--- config.mk ---
export PLATFORM = ihp-sg13g2
export DESIGN_NAME = mem_port_arbiter_flat
export DESIGN_NICKNAME = d
export VERILOG_FILES = /design/src/rtl/mem_port_arbiter_if.sv /design/src/rtl/mem_port_arbiter.sv /design/src/flat_wrapper.sv
export SDC_FILE = /design/constraint.sdc
export NUM_CORES = 1
export LEC_CHECK = 0
export BUFFER_PORTS_ARGS = -buffer_cell sg13g2_buf_2
export CAP_MARGIN = 20
export CORE_ASPECT_RATIO = 1.5
export CORE_UTILIZATION = 32
export DETAILED_ROUTE_END_ITERATION = 16
export GPL_TIMING_DRIVEN = 0
export PLACE_DENSITY = 0.89
export SETUP_SLACK_MARGIN = 0.15
export SLEW_MARGIN = 15
export SYNTH_ARGS = -nofsm -noshare
export SYNTH_HDL_FRONTEND = slang
export SYNTH_SLANG_ARGS = --single-unit
--- constraint.sdc ---
create_clock -name cpu_clk_50M -period 1.8 [get_ports cpu_clk_50M]
set_input_delay 0.27 -clock cpu_clk_50M [delete_from_list [all_inputs] [get_ports cpu_clk_50M]]
set_output_delay 0.27 -clock cpu_clk_50M [all_outputs]
set_load 0.005 [all_outputs]
--- src/rtl/mem_port_arbiter_if.sv ---
// Requester and RAM bundle shared by the arbiter and its environment.
// The arbiter uses the slave view; the CPU/RAM side uses the master view.
interface mem_port_arbiter_if #(
  parameter int ADDR_W = 11
);
  logic              i_req;
  logic [31:0]       i_addr;
  logic              i_gnt;
  logic              i_rvalid;
  logic [31:0]       i_rdata;
  logic              i_err;
  logic              d_req;
  logic [3:0]        d_we;
  logic [31:0]       d_addr;
  logic [31:0]       d_wdata;
  logic              d_gnt;
  logic              d_rvalid;
  logic [31:0]       d_rdata;
  logic              d_err;
  logic              mem_en;
  logic [3:0]        mem_we;
  logic [ADDR_W-1:0] mem_addr;
  logic [31:0]       mem_din;
  logic [31:0]       mem_dout;
  logic              stall_req;

  modport slave (
    input  i_req, i_addr, d_req, d_we, d_addr, d_wdata, mem_dout,
    output i_gnt, i_rvalid, i_rdata, i_err,
    output d_gnt, d_rvalid, d_rdata, d_err,
    output mem_en, mem_we, mem_addr, mem_din, stall_req
  );

  modport master (
    output i_req, i_addr, d_req, d_we, d_addr, d_wdata, mem_dout,
    input  i_gnt, i_rvalid, i_rdata, i_err,
    input  d_gnt, d_rvalid, d_rdata, d_err,
    input  mem_en, mem_we, mem_addr, mem_din, stall_req
  );
endinterface

--- src/rtl/mem_port_arbiter.sv ---
// Fetch/data arbiter for one single-port BRAM with bounded fetch starvation.
// Grants are combinational; read data returns one cycle after the grant.
module mem_port_arbiter #(
  parameter int ADDR_W     = 11,
  parameter int STARVE_MAX = 4
) (
  input logic                cpu_clk_50M,
  input logic                cpu_rst,
  mem_port_arbiter_if.slave  bus
);

  localparam int CNT_W = $clog2(STARVE_MAX + 1);

  typedef enum logic [2:0] {
    T_NONE,
    T_I_RD,
    T_D_RD,
    T_I_ERR,
    T_D_ERR
  } tag_e;

  tag_e             tag_q, tag_d;
  logic             rd_q, rd_d;
  logic [CNT_W-1:0] starve_q, starve_d;

  logic              i_in, d_in, d_rd;
  logic              starve_hit;
  logic              i_gnt, d_gnt;
  logic              mem_en;
  logic [3:0]        mem_we;
  logic [ADDR_W-1:0] mem_addr;

  // Address range, arbitration and RAM command for this cycle.
  always_comb begin
    i_in       = (bus.i_addr[31:ADDR_W+2] == '0);
    d_in       = (bus.d_addr[31:ADDR_W+2] == '0);
    d_rd       = (bus.d_we == 4'b0000);
    starve_hit = (starve_q == CNT_W'(STARVE_MAX));
    i_gnt      = !cpu_rst && bus.i_req
              && (!bus.d_req || starve_hit);
    d_gnt      = !cpu_rst && bus.d_req && !i_gnt;
    mem_en     = 1'b0;
    mem_we     = 4'b0000;
    mem_addr   = '0;
    if (i_gnt) begin
      mem_en   = i_in;
      mem_addr = bus.i_addr[ADDR_W+1:2];
    end else if (d_gnt) begin
      mem_en   = d_in;
      mem_we   = d_in ? bus.d_we : 4'b0000;
      mem_addr = bus.d_addr[ADDR_W+1:2];
    end
  end

  // Next starvation count and response tag.
  always_comb begin
    starve_d = starve_q;
    tag_d    = T_NONE;
    rd_d     = 1'b0;
    if (cpu_rst || !bus.i_req || i_gnt) begin
      starve_d = '0;
    end else if (d_gnt && !starve_hit) begin
      starve_d = starve_q + 1'b1;
    end
    if (i_gnt) begin
      tag_d = i_in ? T_I_RD : T_I_ERR;
    end else if (d_gnt) begin
      rd_d = d_rd;
      if (!d_in) begin
        tag_d = T_D_ERR;
      end else if (d_rd) begin
        tag_d = T_D_RD;
      end
    end
  end

  // State registers with synchronous reset.
  always_ff @(posedge cpu_clk_50M) begin
    if (cpu_rst) begin
      tag_q    <= T_NONE;
      rd_q     <= 1'b0;
      starve_q <= '0;
    end else begin
      tag_q    <= tag_d;
      rd_q     <= rd_d;
      starve_q <= starve_d;
    end
  end

  // Response outputs decoded from the previous cycle's tag.
  always_comb begin
    bus.i_rvalid = 1'b0;
    bus.i_err    = 1'b0;
    bus.i_rdata  = '0;
    bus.d_rvalid = 1'b0;
    bus.d_err    = 1'b0;
    bus.d_rdata  = '0;
    if (!cpu_rst) begin
      unique case (tag_q)
        T_I_RD: begin
          bus.i_rvalid = 1'b1;
          bus.i_rdata  = bus.mem_dout;
        end
        T_D_RD: begin
          bus.d_rvalid = 1'b1;
          bus.d_rdata  = bus.mem_dout;
        end
        T_I_ERR: begin
          bus.i_rvalid = 1'b1;
          bus.i_err    = 1'b1;
        end
        T_D_ERR: begin
          bus.d_err    = 1'b1;
          bus.d_rvalid = rd_q;
        end
        default: begin
        end
      endcase
    end
  end

  assign bus.i_gnt     = i_gnt;
  assign bus.d_gnt     = d_gnt;
  assign bus.mem_en    = mem_en;
  assign bus.mem_we    = mem_we;
  assign bus.mem_addr  = mem_addr;
  assign bus.mem_din   = cpu_rst ? 32'h0 : bus.d_wdata;
  assign bus.stall_req = !cpu_rst
                      && ((bus.i_req && !i_gnt)
                      ||  (bus.d_req && !d_gnt));

endmodule

--- src/flat_wrapper.sv ---
// flat-port wrapper written by rule: the top's interface ports become plain ports
module mem_port_arbiter_flat 
#(
  parameter int ADDR_W     = 11,
  parameter int STARVE_MAX = 4
)
  (cpu_clk_50M, cpu_rst, bus_i_req, bus_i_addr, bus_d_req, bus_d_we, bus_d_addr, bus_d_wdata, bus_mem_dout, bus_i_gnt, bus_i_rvalid, bus_i_rdata, bus_i_err, bus_d_gnt, bus_d_rvalid, bus_d_rdata, bus_d_err, bus_mem_en, bus_mem_we, bus_mem_addr, bus_mem_din, bus_stall_req);
  mem_port_arbiter_if #(.ADDR_W(ADDR_W)) bus_i ();
  input logic cpu_clk_50M;
  input logic cpu_rst;
  input wire logic [$bits(bus_i.i_req)-1:0] bus_i_req;
  input wire logic [$bits(bus_i.i_addr)-1:0] bus_i_addr;
  input wire logic [$bits(bus_i.d_req)-1:0] bus_d_req;
  input wire logic [$bits(bus_i.d_we)-1:0] bus_d_we;
  input wire logic [$bits(bus_i.d_addr)-1:0] bus_d_addr;
  input wire logic [$bits(bus_i.d_wdata)-1:0] bus_d_wdata;
  input wire logic [$bits(bus_i.mem_dout)-1:0] bus_mem_dout;
  output wire logic [$bits(bus_i.i_gnt)-1:0] bus_i_gnt;
  output wire logic [$bits(bus_i.i_rvalid)-1:0] bus_i_rvalid;
  output wire logic [$bits(bus_i.i_rdata)-1:0] bus_i_rdata;
  output wire logic [$bits(bus_i.i_err)-1:0] bus_i_err;
  output wire logic [$bits(bus_i.d_gnt)-1:0] bus_d_gnt;
  output wire logic [$bits(bus_i.d_rvalid)-1:0] bus_d_rvalid;
  output wire logic [$bits(bus_i.d_rdata)-1:0] bus_d_rdata;
  output wire logic [$bits(bus_i.d_err)-1:0] bus_d_err;
  output wire logic [$bits(bus_i.mem_en)-1:0] bus_mem_en;
  output wire logic [$bits(bus_i.mem_we)-1:0] bus_mem_we;
  output wire logic [$bits(bus_i.mem_addr)-1:0] bus_mem_addr;
  output wire logic [$bits(bus_i.mem_din)-1:0] bus_mem_din;
  output wire logic [$bits(bus_i.stall_req)-1:0] bus_stall_req;
  assign bus_i.i_req = bus_i_req;
  assign bus_i.i_addr = bus_i_addr;
  assign bus_i.d_req = bus_d_req;
  assign bus_i.d_we = bus_d_we;
  assign bus_i.d_addr = bus_d_addr;
  assign bus_i.d_wdata = bus_d_wdata;
  assign bus_i.mem_dout = bus_mem_dout;
  assign bus_i_gnt = bus_i.i_gnt;
  assign bus_i_rvalid = bus_i.i_rvalid;
  assign bus_i_rdata = bus_i.i_rdata;
  assign bus_i_err = bus_i.i_err;
  assign bus_d_gnt = bus_i.d_gnt;
  assign bus_d_rvalid = bus_i.d_rvalid;
  assign bus_d_rdata = bus_i.d_rdata;
  assign bus_d_err = bus_i.d_err;
  assign bus_mem_en = bus_i.mem_en;
  assign bus_mem_we = bus_i.mem_we;
  assign bus_mem_addr = bus_i.mem_addr;
  assign bus_mem_din = bus_i.mem_din;
  assign bus_stall_req = bus_i.stall_req;
  mem_port_arbiter #(.ADDR_W(ADDR_W), .STARVE_MAX(STARVE_MAX)) u_core (.cpu_clk_50M(cpu_clk_50M), .cpu_rst(cpu_rst), .bus(bus_i));
endmodule
== Yosys cells after proc, flatten, opt, wreduce, memory -nomap -nowiden ==
Index checks and enable logic that the tools add are counted.

* Bits in registers: 7
* Latch bits: 0
* Memory bits (writable): 0
* ROM bits: 0
* Output and inout port bits: 119
* Word-level logic and storage cells: 59
* Memories: 0

* Add/subtract/negate cells: 1
* Multipliers: 0
* Div/mod/pow operators: 0
* $lt $le $gt $ge: 0
* Equal/unequal tests: 5
* Shifts and indexed selects: 0
* Muxes and demuxes: 25
* Bitwise gates (word level): 1
* Reductions and logical operators: 24

{| class="wikitable"
|+ Operators by type and width
! cell !! number
|-
| 32-bit 2-to-1 mux || 5
|-
| 19-bit logical NOT || 2
|-
| 11-bit 2-to-1 mux || 2
|-
| 4-bit 2-to-1 mux || 3
|-
| 1-bit 2-to-1 mux || 9
|-
| 3-bit 2-to-1 mux || 3
|-
| 1-bit logical AND || 8
|-
| 3-bit by 2-bit == test with 1-bit output (second input constant) || 2
|-
| 3-bit == test (second input constant) || 2
|-
| 1-bit logical NOT || 6
|-
| 4-bit logical NOT || 1
|-
| 1-bit logical OR || 4
|-
| 2-bit 2-to-1 mux || 2
|-
| 2-bit OR reduction || 2
|-
| 3-bit by 1-bit adder with 3-bit output (second input constant) || 1
|-
| 3-bit by 1-bit == test with 1-bit output (second input constant) || 1
|-
| 3-bit OR reduction || 1
|-
| 1-bit case mux with 2 select lines || 1
|-
| 1-bit inverter || 1
|}

== Depth between registers and ports, before layout ==
Gate-level depths: netlist (run 1).

* Depth after elaboration: 9
* Mapped depth: 6

== Worst setup path after synthesis (run 1) ==
No wires, ideal clock.

* Kind: input-to-output
* Start: in cpu_rst
* End: out bus_d_rdata[10]
* Data arrival time: 0.904 ns
* Data required time: 1.530 ns
* Setup slack: 0.626 ns
* Stages on the path: 4
* Path through: buf_8 -> nor4_2 -> buf_8 -> and2_1

* Cells in the longest elaborated chain, start to end: 1

{| class="wikitable"
|+ Ends and longest elaborated chain
! what !! line !! text
|-
| from (decl) || flat_wrapper.sv:10 || <nowiki>input logic cpu_rst;</nowiki>
|-
| 32-bit 2-to-1 mux || mem_port_arbiter.sv:98 || <nowiki>if (!cpu_rst) begin</nowiki>
|-
| to (decl) || flat_wrapper.sv:24 || <nowiki>output wire logic [$bits(bus_i.d_rdata)-1:0] bus_d_rdata;</nowiki>
|}

Every way passes these cells.

== Worst setup path after layout (run 1) ==
* Start: reg u_core.starve_q[2]
* End: out bus_mem_addr[5]

* Cells in the longest elaborated chain, start to end: 7

{| class="wikitable"
|+ Ends and longest elaborated chain
! what !! line !! text
|-
| from (decl) || mem_port_arbiter.sv:24 || <nowiki>logic [CNT_W-1:0] starve_q, starve_d;</nowiki>
|-
| from (signal assigned) || mem_port_arbiter.sv:86 || <nowiki>starve_q <= starve_d;</nowiki>
|-
| 3-bit == test * || mem_port_arbiter.sv:38 || <nowiki>starve_hit = (starve_q == CNT_W'(STARVE_MAX));</nowiki>
|-
| 1-bit logical OR * || mem_port_arbiter.sv:40 || <nowiki>&& (!bus.d_req || starve_hit);</nowiki>
|-
| 1-bit logical AND * || mem_port_arbiter.sv:40 ||
|-
| 1-bit logical NOT || mem_port_arbiter.sv:41 || <nowiki>d_gnt = !cpu_rst && bus.d_req && !i_gnt;</nowiki>
|-
| 1-bit logical AND || mem_port_arbiter.sv:41 ||
|-
| 11-bit 2-to-1 mux || mem_port_arbiter.sv:48 || <nowiki>end else if (d_gnt) begin</nowiki>
|-
| 11-bit 2-to-1 mux * || mem_port_arbiter.sv:45 || <nowiki>if (i_gnt) begin</nowiki>
|-
| to (decl) || flat_wrapper.sv:28 || <nowiki>output wire logic [$bits(bus_i.mem_addr)-1:0] bus_mem_addr;</nowiki>
|}

Mark *: on every way between the ends. The rest lies on a longest branch, timed or not.

==> run metrics, run 1 <==
DIE AREA 14000 um^2; Avg Inst Size Synth 10.8 um^2; cell count of the worst hold path 1; die width 103 um; nets@finish 613; Remaining DRCs 0; Layout Skew 0.00319 ns; HP Class register to register; starting density of the core 33.2%; ant diodes 0; final worst slack 0.237 ns; max-slew headroom at the worst pin 87.6%; share of the synthesized area in the top cell type 30.2%; Tap Count 0; kind of critical path register to primary output; GPL Wtd Cong 0.627; Setup Slack @ Placement 0.0877 ns; DR iter-0 viols 137; Fmax 640 MHz; Worst R2R End u_core.tag_q[0]; average routed wire per standard cell 25.1 um; CTS Buffer Depth 2; LEAKAGE 0.159 uW; area of the mapped netlist 2190 um^2; cell count of the worst reg-to-reg path 6; H-tree levels 1; Tot GR Track Use 11.3%; GR Overflow Total 0; cell depth of the worst setup path 7; clk root buf buf_4; antenna violation net count after detailed routing 0; Slew @ Worst Pin 0.310 ns; Max-Cap Viols 0; CTS Buf Count 3; flops & latches, synth 7; minimum clock period after layout 1.56 ns; PwrDens 119 nW/um^2; YS warnings 1; mean number of vias per cell 4.56; initial antenna violation count 0; max-fanout violation count 0; Net Sw Frac 23.5%; post-synth top area cell and2_1; status finished clean; drt pass-1 iters 4; Pins Over Slew Limit 0; clock share of power 17.6%; Final Hold Viols 0; Worst Hold Path EP u_core.starve_q[0]; Top Ports 255; Sum Neg Setup Slack 0 ns; Critical Path Source Type register; hold path start u_core.starve_q[0]; DP HPWL 10900 um; CP endpoint kind primary output; synth unique cells 24; Tot Pwr 559 uW; synth top area cells and2_1, dfrbpq_1, nor2b_1; fin crit share 86.8%; Top Family by Delay on Critical Path buffers and inverters; first-pass GRT wire length 16800 um; Slowest Stage Delay on Critical Path 0.20 ns; largest net degree at the start of global routing 9; clock sink total 7; critical path peak fanout 8; worst vdd ir 2950 uV; post-synthesis sequential area ratio 15.6%; Die Span Y 136 um; Via Count 2171; CTS tree built; clock latency on the worst-skew pair 0.16 ns; PortBufs 250; combinational power share 43.5%; RSZ-0062 raised after global routing false; Final setup violation count 0; cell row count 26; Reg power frac 38.9%; WP buf/inv 3; critical path cell sequence nor2b_2 > nand2b_1 > a21o_1 > buf_4 > buf_1 > o21ai_1 > buf_2; crit path max-delay cell type dfrbpq_1; CTS clk-pin slew, worst paths 0.03 ns; fillers 361; Mapped Cells 203; switching power 132 uW; share of cells above drive strength 1 57.4%; Critical Path RT 1.53 ns; core box area 6600 um^2; final WL 11900 um; area delta synth->final 113%; vias in the first global route 2233; Arrival @ worst endpoint 1.29 ns; Worst R2R Setup Slack 0.74 ns; post-layout util 70.9%; cell-internal power 427 uW; worst reg2reg path startpoint u_core.starve_q[2]
[power by group through the flow]
stage          combinational (uW)  sequential, uW  clock, uW
2_1_floorplan                71.8             219          0
3_3_place_gp                  227             219          0
3_5_place_dp                  239             219          0
4_1_cts                       240             217       99.6
5_1_grt                       265             218        107
6_report                      243             217       98.2
[worst reg2reg max path: cells and delay by family, from the launching register on]
kind,cells,stage delay [ns]
buffers and inverters,3,0.29
and+or+nand+nor,2,0.27
DFF,1,0.20
AOI/OAI and AO/OA,1,0.17
[flip-flops by register name, summed over array words and instances (netlist names)]
| signal | count |
|---|---|
| u_core.tag_q | 3 |
| u_core.starve_q | 3 |
| u_core.rd_q | 1 |
[per-stage QoR]
stage	cells	area, um^2	hold slack (ns)
floorplan	209	2240	0.286
global placement	459	4510	0.316
detailed placement	471	4590	0.311
CTS	475	4650	0.320
global route	476	4680	0.328
finish	476	4680	0.325
[placed cells by master, fill, tap and decap left out, types with 5 or more instances in the layout]
master      n
buf_1      13
and2_1     73
o21ai_1    12
nor4_1      8
dfrbpq_1    7
buf_8       5
inv_1      19
tiehi       7
buf_2     257
nand2_1    13
nor2b_1    33
[final cells by class]
| type | instances | area (um^2) | share of cell area (%) |
|---|---|---|---|
| Buffer | 13 | 176 | 3.76 |
| Sequential cell | 7 | 343 | 7.32 |
| Clock inverter | 1 | 5.44 | 0.116 |
| Tie cell | 7 | 50.8 | 1.08 |
| Clock buffer | 3 | 43.5 | 0.930 |
| Inverter | 18 | 98.0 | 2.09 |
| Timing Repair Buffer | 263 | 2380 | 50.9 |
| Multi-Input combinational cell | 164 | 1580 | 33.8 |
[worst max-delay path by stage]
stage                            start         endpoint
floorplan                      cpu_rst  bus_d_rdata[10]
global placement               cpu_rst  bus_d_rdata[13]
detailed placement             cpu_rst  bus_mem_addr[5]
CTS                            cpu_rst  bus_mem_addr[6]
global route                   cpu_rst  bus_mem_addr[9]
finish              u_core.starve_q[2]  bus_mem_addr[5]
[synth_stat cells (all sizes together)]
cell type / count
and4: 1
nor3: 4
a21oi: 1
o21ai: 12
inv: 18
and2: 73
buf: 13
nor2b: 34
nand2b: 3
a221oi: 1
nor2: 2
nand3b: 1
tiehi: 1
dfrbpq: 7
a21o: 4
nand2: 13
xnor2: 1
nand3: 1
mux2: 1
nor4: 12
[kinds of logic (layout without fill, tap and decap cells)]
family	Yosys count	count (layout)	share of synthesized area [%]
multiplexers	1	1	0.827
buffers and inverters	31	298	12.5
AO/OA/AOI/OAI	18	18	8.35
XOR/XNOR	1	1	0.662
AND/OR/NAND/NOR	144	144	61.7
flip-flops	7	7	15.6
other	1	7	0.331
[timing repair]
action	CTS	global route
hold buffers	0	0
endpoints found under the setup margin	6	11
resized for setup	1	4
setup buffers	0	1
pin swaps	0	1
[per-layer routing]
metal | wire length (um) | vias to the layer above | global-route usage (%)
Metal1 | - | 1178 | -
Metal2 | 6210 | 945 | 29.4
Metal3 | 5520 | 48 | 17.8
Metal4 | 220 | 0 | 0
Metal5 | 0 | - | 0
Note: power is estimated with default switching activity, not from simulation.
==> run 2, diff against run 1 <==
--- a/config.mk
+++ b/config.mk
@@ -8,10 +8,10 @@
 export BUFFER_PORTS_ARGS = -buffer_cell sg13g2_buf_2
 export CAP_MARGIN = 20
 export CORE_ASPECT_RATIO = 1.5
-export CORE_UTILIZATION = 32
+export CORE_UTILIZATION = 30
 export DETAILED_ROUTE_END_ITERATION = 16
 export GPL_TIMING_DRIVEN = 0
-export PLACE_DENSITY = 0.89
+export PLACE_DENSITY = 0.84
 export SETUP_SLACK_MARGIN = 0.15
 export SLEW_MARGIN = 15
 export SYNTH_ARGS = -nofsm -noshare
==> constraint.sdc (replaced) <==
create_clock -name cpu_clk_50M -period 1.7 [get_ports cpu_clk_50M]
set_input_delay 0.255 -clock cpu_clk_50M [delete_from_list [all_inputs] [get_ports cpu_clk_50M]]
set_output_delay 0.255 -clock cpu_clk_50M [all_outputs]
set_load 0.005 [all_outputs]
==> run 2 against run 1 <==
  * Total power up 5.3%
  * Largest power group unchanged
  * Sequential cell count unchanged
  * Via count down 1.6%
  * Worst setup slack worse by 0.0061 ns
  * Critical endpoint is now bus_d_rdata[4]
  * Utilization down 4.2 points
  * Routed wire length down 1.9%
  * Clock-buffer cell count unchanged
  * Sequential share of layout area about the same
==> run metrics, run 2 (synthesis gave the netlist of run 1 again) <==
crit path max-delay cell type nor4_2; first-pass GRT wire length 16400 um; commonest non-fill, non-tap cell in the layout buf_2; DP HPWL 10800 um; clk root buf buf_4; share of cells above drive strength 1 57.2%; max-fanout violation count 0; Remaining DRCs 0; Top Ports 255; fin crit share 86.4%; GR Overflow Total 0; Critical Path Source Type input pin; HP Class input pin to register; Arrival @ worst endpoint 1.21 ns; PortBufs 250; clock latency on the worst-skew pair 0.16 ns; kind of critical path input pin to primary output; GPL Wtd Cong 0.652; CP endpoint kind primary output; average routed wire per standard cell 24.5 um; Pins Over Slew Limit 0; H-tree levels 1; Final setup violation count 0; Slowest Stage Delay on Critical Path 0.16 ns; starting density of the core 31.1%; cell row count 27; antenna violation net count after detailed routing 0; vias in the first global route 2160; Via Count 2137; LEAKAGE 0.185 uW; worst vdd ir 2450 uV; CTS clk-pin slew, worst paths 0.03 ns; CTS tree built; die width 105 um; mean number of vias per cell 4.46; clock sink total 7; WL Metal4 168 um; placed cell area 4590 um^2; most frequent cells in the layout buf_2, and2_1, nor2b_1; biggest regs u_core.starve_q x3, u_core.tag_q x3, u_core.rd_q x1; final WL 11700 um; Metal3 wire length 5500 um; Slew @ Worst Pin 0.259 ns; post-route cell area 4710 um^2; largest net degree at the start of global routing 9; Metal2 wire length 6060 um; ant diodes 0; Die Span Y 140 um; CTS Buffer Depth 2; WP buf/inv 7; Fmax 681 MHz; DIE AREA 14600 um^2; final hold slack 0.307 ns; area delta synth->final 115%; Layout Skew 0.000436 ns; status finished clean; Critical Path RT 1.44 ns; critical path peak fanout 8; Top Family by Delay on Critical Path buffers and inverters; CTS Buf Count 3; Final Hold Viols 0; drt pass-1 iters 4; Tap Count 0; Tot GR Track Use 10.4%; initial antenna violation count 0; nets@finish 616; PwrDens 125 nW/um^2; critical path cell sequence buf_2 > buf_8 > buf_2 > nor4_2 > buf_8 > buf_8 > buf_1 > and2_1 > buf_2; DR iter-0 viols 99; Max-Cap Viols 0; core box area 7050 um^2; max-slew headroom at the worst pin 89.7%; RSZ-0062 raised after global routing true; minimum clock period after layout 1.47 ns
==> run 2: cell count changes in the layout (fill, tap and decap cells not counted) <==
cell	previous run	this run
buf_1	13	15
buf_2	257	258
nand2b_1	2	3
nand2b_2	1	0
nor3_1	4	3
nor3_2	0	1
==> run 2: power breakdown <==
part           total, uW  switching, uW  internal [uW]
registers            230           2.53            228
logic                256           96.7            159
clock network        102           36.3           66.1
total                589            136            453
==> run 2: through the flow <==
| step | power (uW) | TNS [ns] | util (%) | worst slack (ns) | std cells |
|---|---|---|---|---|---|
| floorplan | 308 | 0 | - | 0.556 | 209 |
| global placement | 473 | 0 | 63.9 | 0.304 | 459 |
| detailed placement | 483 | -0.539 | 65.1 | -0.0495 | 471 |
| CTS | 590 | 0 | 66.5 | 0.155 | 478 |
| global route | 622 | 0 | 66.7 | 0.138 | 479 |
| finish | 589 | 0 | 66.7 | 0.231 | 479 |
==> run 2: final timing paths <==
kind                      startpoint                 end  slack [ns]  depth (start not counted)
setup / recovery             cpu_rst      bus_d_rdata[4]        0.23                          9
hold / removal           bus_d_we[3]         u_core.rd_q        0.31                          3
setup reg to reg  u_core.starve_q[2]     u_core.tag_q[0]        0.74                          6
hold reg to reg   u_core.starve_q[0]  u_core.starve_q[0]        0.32                          1
==> run 2: cell type report <==
type                    count  area (um^2)
tie cells                   7         50.8
clock buffers               3         43.5
fillers                   401         2350
repair buffers            266         2410
clock inverters             1         5.44
inverters                  18         98.0
plain buffers              13          176
multi-input cells         164         1590
flip-flops and latches      7          343
==> run 2: metal layers <==
metal   vias to the layer above  part of all wire [%]  global-route usage (%)
Metal2                      922                    52                    26.0
Metal4                        0                   1.4                       0
Metal1                     1184                     -                       -
Metal3                       31                    47                    16.7
Metal5                        -                     0                       0
==> run 2: what timing repair did <==
| item | in CTS | in global routing |
|---|---|---|
| setup endpoints to repair | 30 | 36 |
| endpoints found under the hold margin | 0 | 0 |
| gates resized for setup | 3 | 3 |
| hold buffers | 0 | 0 |
| pin swaps | 1 | 1 |
| setup buffers | 3 | 1 |
==> run 2: worst min-delay path: stages <==
cell	delay, ns
buf_2	0.06
nor4_1	0.05
and2_1	0.07
==> run 3, diff against run 2 <==
--- a/config.mk
+++ b/config.mk
@@ -12,6 +12,7 @@
 export DETAILED_ROUTE_END_ITERATION = 16
 export GPL_TIMING_DRIVEN = 0
 export PLACE_DENSITY = 0.84
+export RECOVER_POWER = 25
 export SETUP_SLACK_MARGIN = 0.15
 export SLEW_MARGIN = 15
 export SYNTH_ARGS = -nofsm -noshare
==> run 3 against run 2 <==
  * Register-to-register slack is essentially flat
  * Fmax decreased by 1.5%
  * Routed wire length is 0.20% lower
  * Sequential cell count unchanged
  * Utilization shrank 0.87 points
  * Total power is 1.3% lower
  * Non-clock buffer count stayed put
  * Hold slack better by 0.0026 ns
  * Via count fell by 0.37%
==> run metrics, run 3 (synthesis gave the netlist of run 1 again) <==
post-layout util 65.9%; ant diodes 0; first-pass GRT wire length 16400 um; Fmax 671 MHz; commonest non-fill, non-tap cell in the layout buf_2; GPL Wtd Cong 0.652; starting density of the core 31.1%; HP Class input pin to register; critical path cell sequence buf_1 > buf_1 > buf_2 > nor4_2 > buf_8 > buf_8 > buf_1 > and2_1 > buf_2; Tot Pwr 581 uW; Layout Skew 0.000436 ns; WL Metal4 84 um; max-slew headroom at the worst pin 89.8%; core box area 7050 um^2; PwrDens 125 nW/um^2; critical path peak fanout 8; RSZ-0062 raised after global routing true; most frequent cells in the layout buf_2, and2_1, buf_1; Top Family by Delay on Critical Path buffers and inverters; CTS clk-pin slew, worst paths 0.03 ns; average routed wire per standard cell 24.4 um; kind of critical path input pin to primary output; CP most frequent cell buf_1; nets@finish 616; Setup Slack @ Placement -0.0495 ns; crit path max-delay cell type nor4_2; final worst slack 0.209 ns; Top Ports 255; fin crit share 87.7%; initial antenna violation count 0; Slowest Stage Delay on Critical Path 0.16 ns; Final Hold Viols 0; CTS Hold Bufs 0; Multi-input gate area 1580 um^2; area delta synth->final 112%; Pins Over Slew Limit 0; largest net degree at the start of global routing 9; H-tree levels 1; clock sink total 7; Critical Path RT 1.44 ns; WP buf/inv 7; Final setup violation count 0; minimum clock period after layout 1.49 ns; fillers 407; LEAKAGE 0.187 uW; biggest regs u_core.starve_q x3, u_core.tag_q x3, u_core.rd_q x1; status finished clean; max-fanout violation count 0; Critical Path Source Type input pin; final hold slack 0.309 ns; PortBufs 250; placed cell count 471; die width 105 um; vias in the first global route 2160; clock latency on the worst-skew pair 0.16 ns; DIE AREA 14600 um^2; Metal3 wire length 5490 um; DR iter-0 viols 100; clk root buf buf_4; Tap Count 0; final WL 11700 um; mean number of vias per cell 4.44; Metal2 wire length 6120 um; drt pass-1 iters 4; antenna violation net count after detailed routing 0; CTS tree built; GR Overflow Total 0; CP endpoint kind primary output; Arrival @ worst endpoint 1.24 ns; share of cells above drive strength 1 52.2%; final std cells w/o fill 479; Max-Cap Viols 0; Via Count 2129; Remaining DRCs 0; worst vdd ir 2470 uV; CTS Buf Count 3; Slew @ Worst Pin 0.256 ns; cell row count 27; DP HPWL 10800 um; Tot GR Track Use 10.4%; Die Span Y 140 um; CTS Buffer Depth 2; register area 343 um^2
run 3: area by class of cell:
cell class,instances,area share (%)
plain buffers,13,3.36
clock buffers,3,0.937
clock inverters,1,0.117
inverters,18,2.11
multi-input cells,164,34.0
flip-flops and latches,7,7.38
tie cells,7,1.09
repair buffers,266,51.0
run 3: routing by layer:
metal	GRT usage [%]	share of wire (%)
Metal3	16.7	47
Metal5	0	0
Metal2	26.0	52
Metal4	0	0.72
run 3: worst min-delay path, delay by kind of cell:
kind,cells,cell delay (ns)
and+or+nand+nor,2,0.12
buffers and inverters,1,0.06
run 3: path summary, 6_finish.rpt:
kind / start / to / slack (ns) / cells past startpoint
worst max register to register: u_core.starve_q[2] / u_core.tag_q[0] / 0.75 / 6
worst min register to register: u_core.starve_q[0] / u_core.starve_q[0] / 0.32 / 1
worst min-delay path: bus_d_we[3] / u_core.rd_q / 0.31 / 3
worst max-delay path: cpu_rst / bus_d_rdata[4] / 0.21 / 9
run 3: stage by stage:
step / setup TNS (ns) / instance area [um^2]
global route: 0 / 4650
finish: 0 / 4650
floorplan: 0 / 2240
global placement: 0 / 4510
CTS: 0 / 4690
detailed placement: -0.539 / 4590
run 3: timing repair:
action                                  in CTS  in global routing
pin swaps                                    1                  1
gates resized for setup                      3                  3
setup buffers                                3                  1
endpoints found under the setup margin      30                 36
run 3: power by group:
group	internal, uW	total, uW	switching (uW)
clock network	66.1	102	36.3
registers	228	230	2.53
logic	153	248	95.6
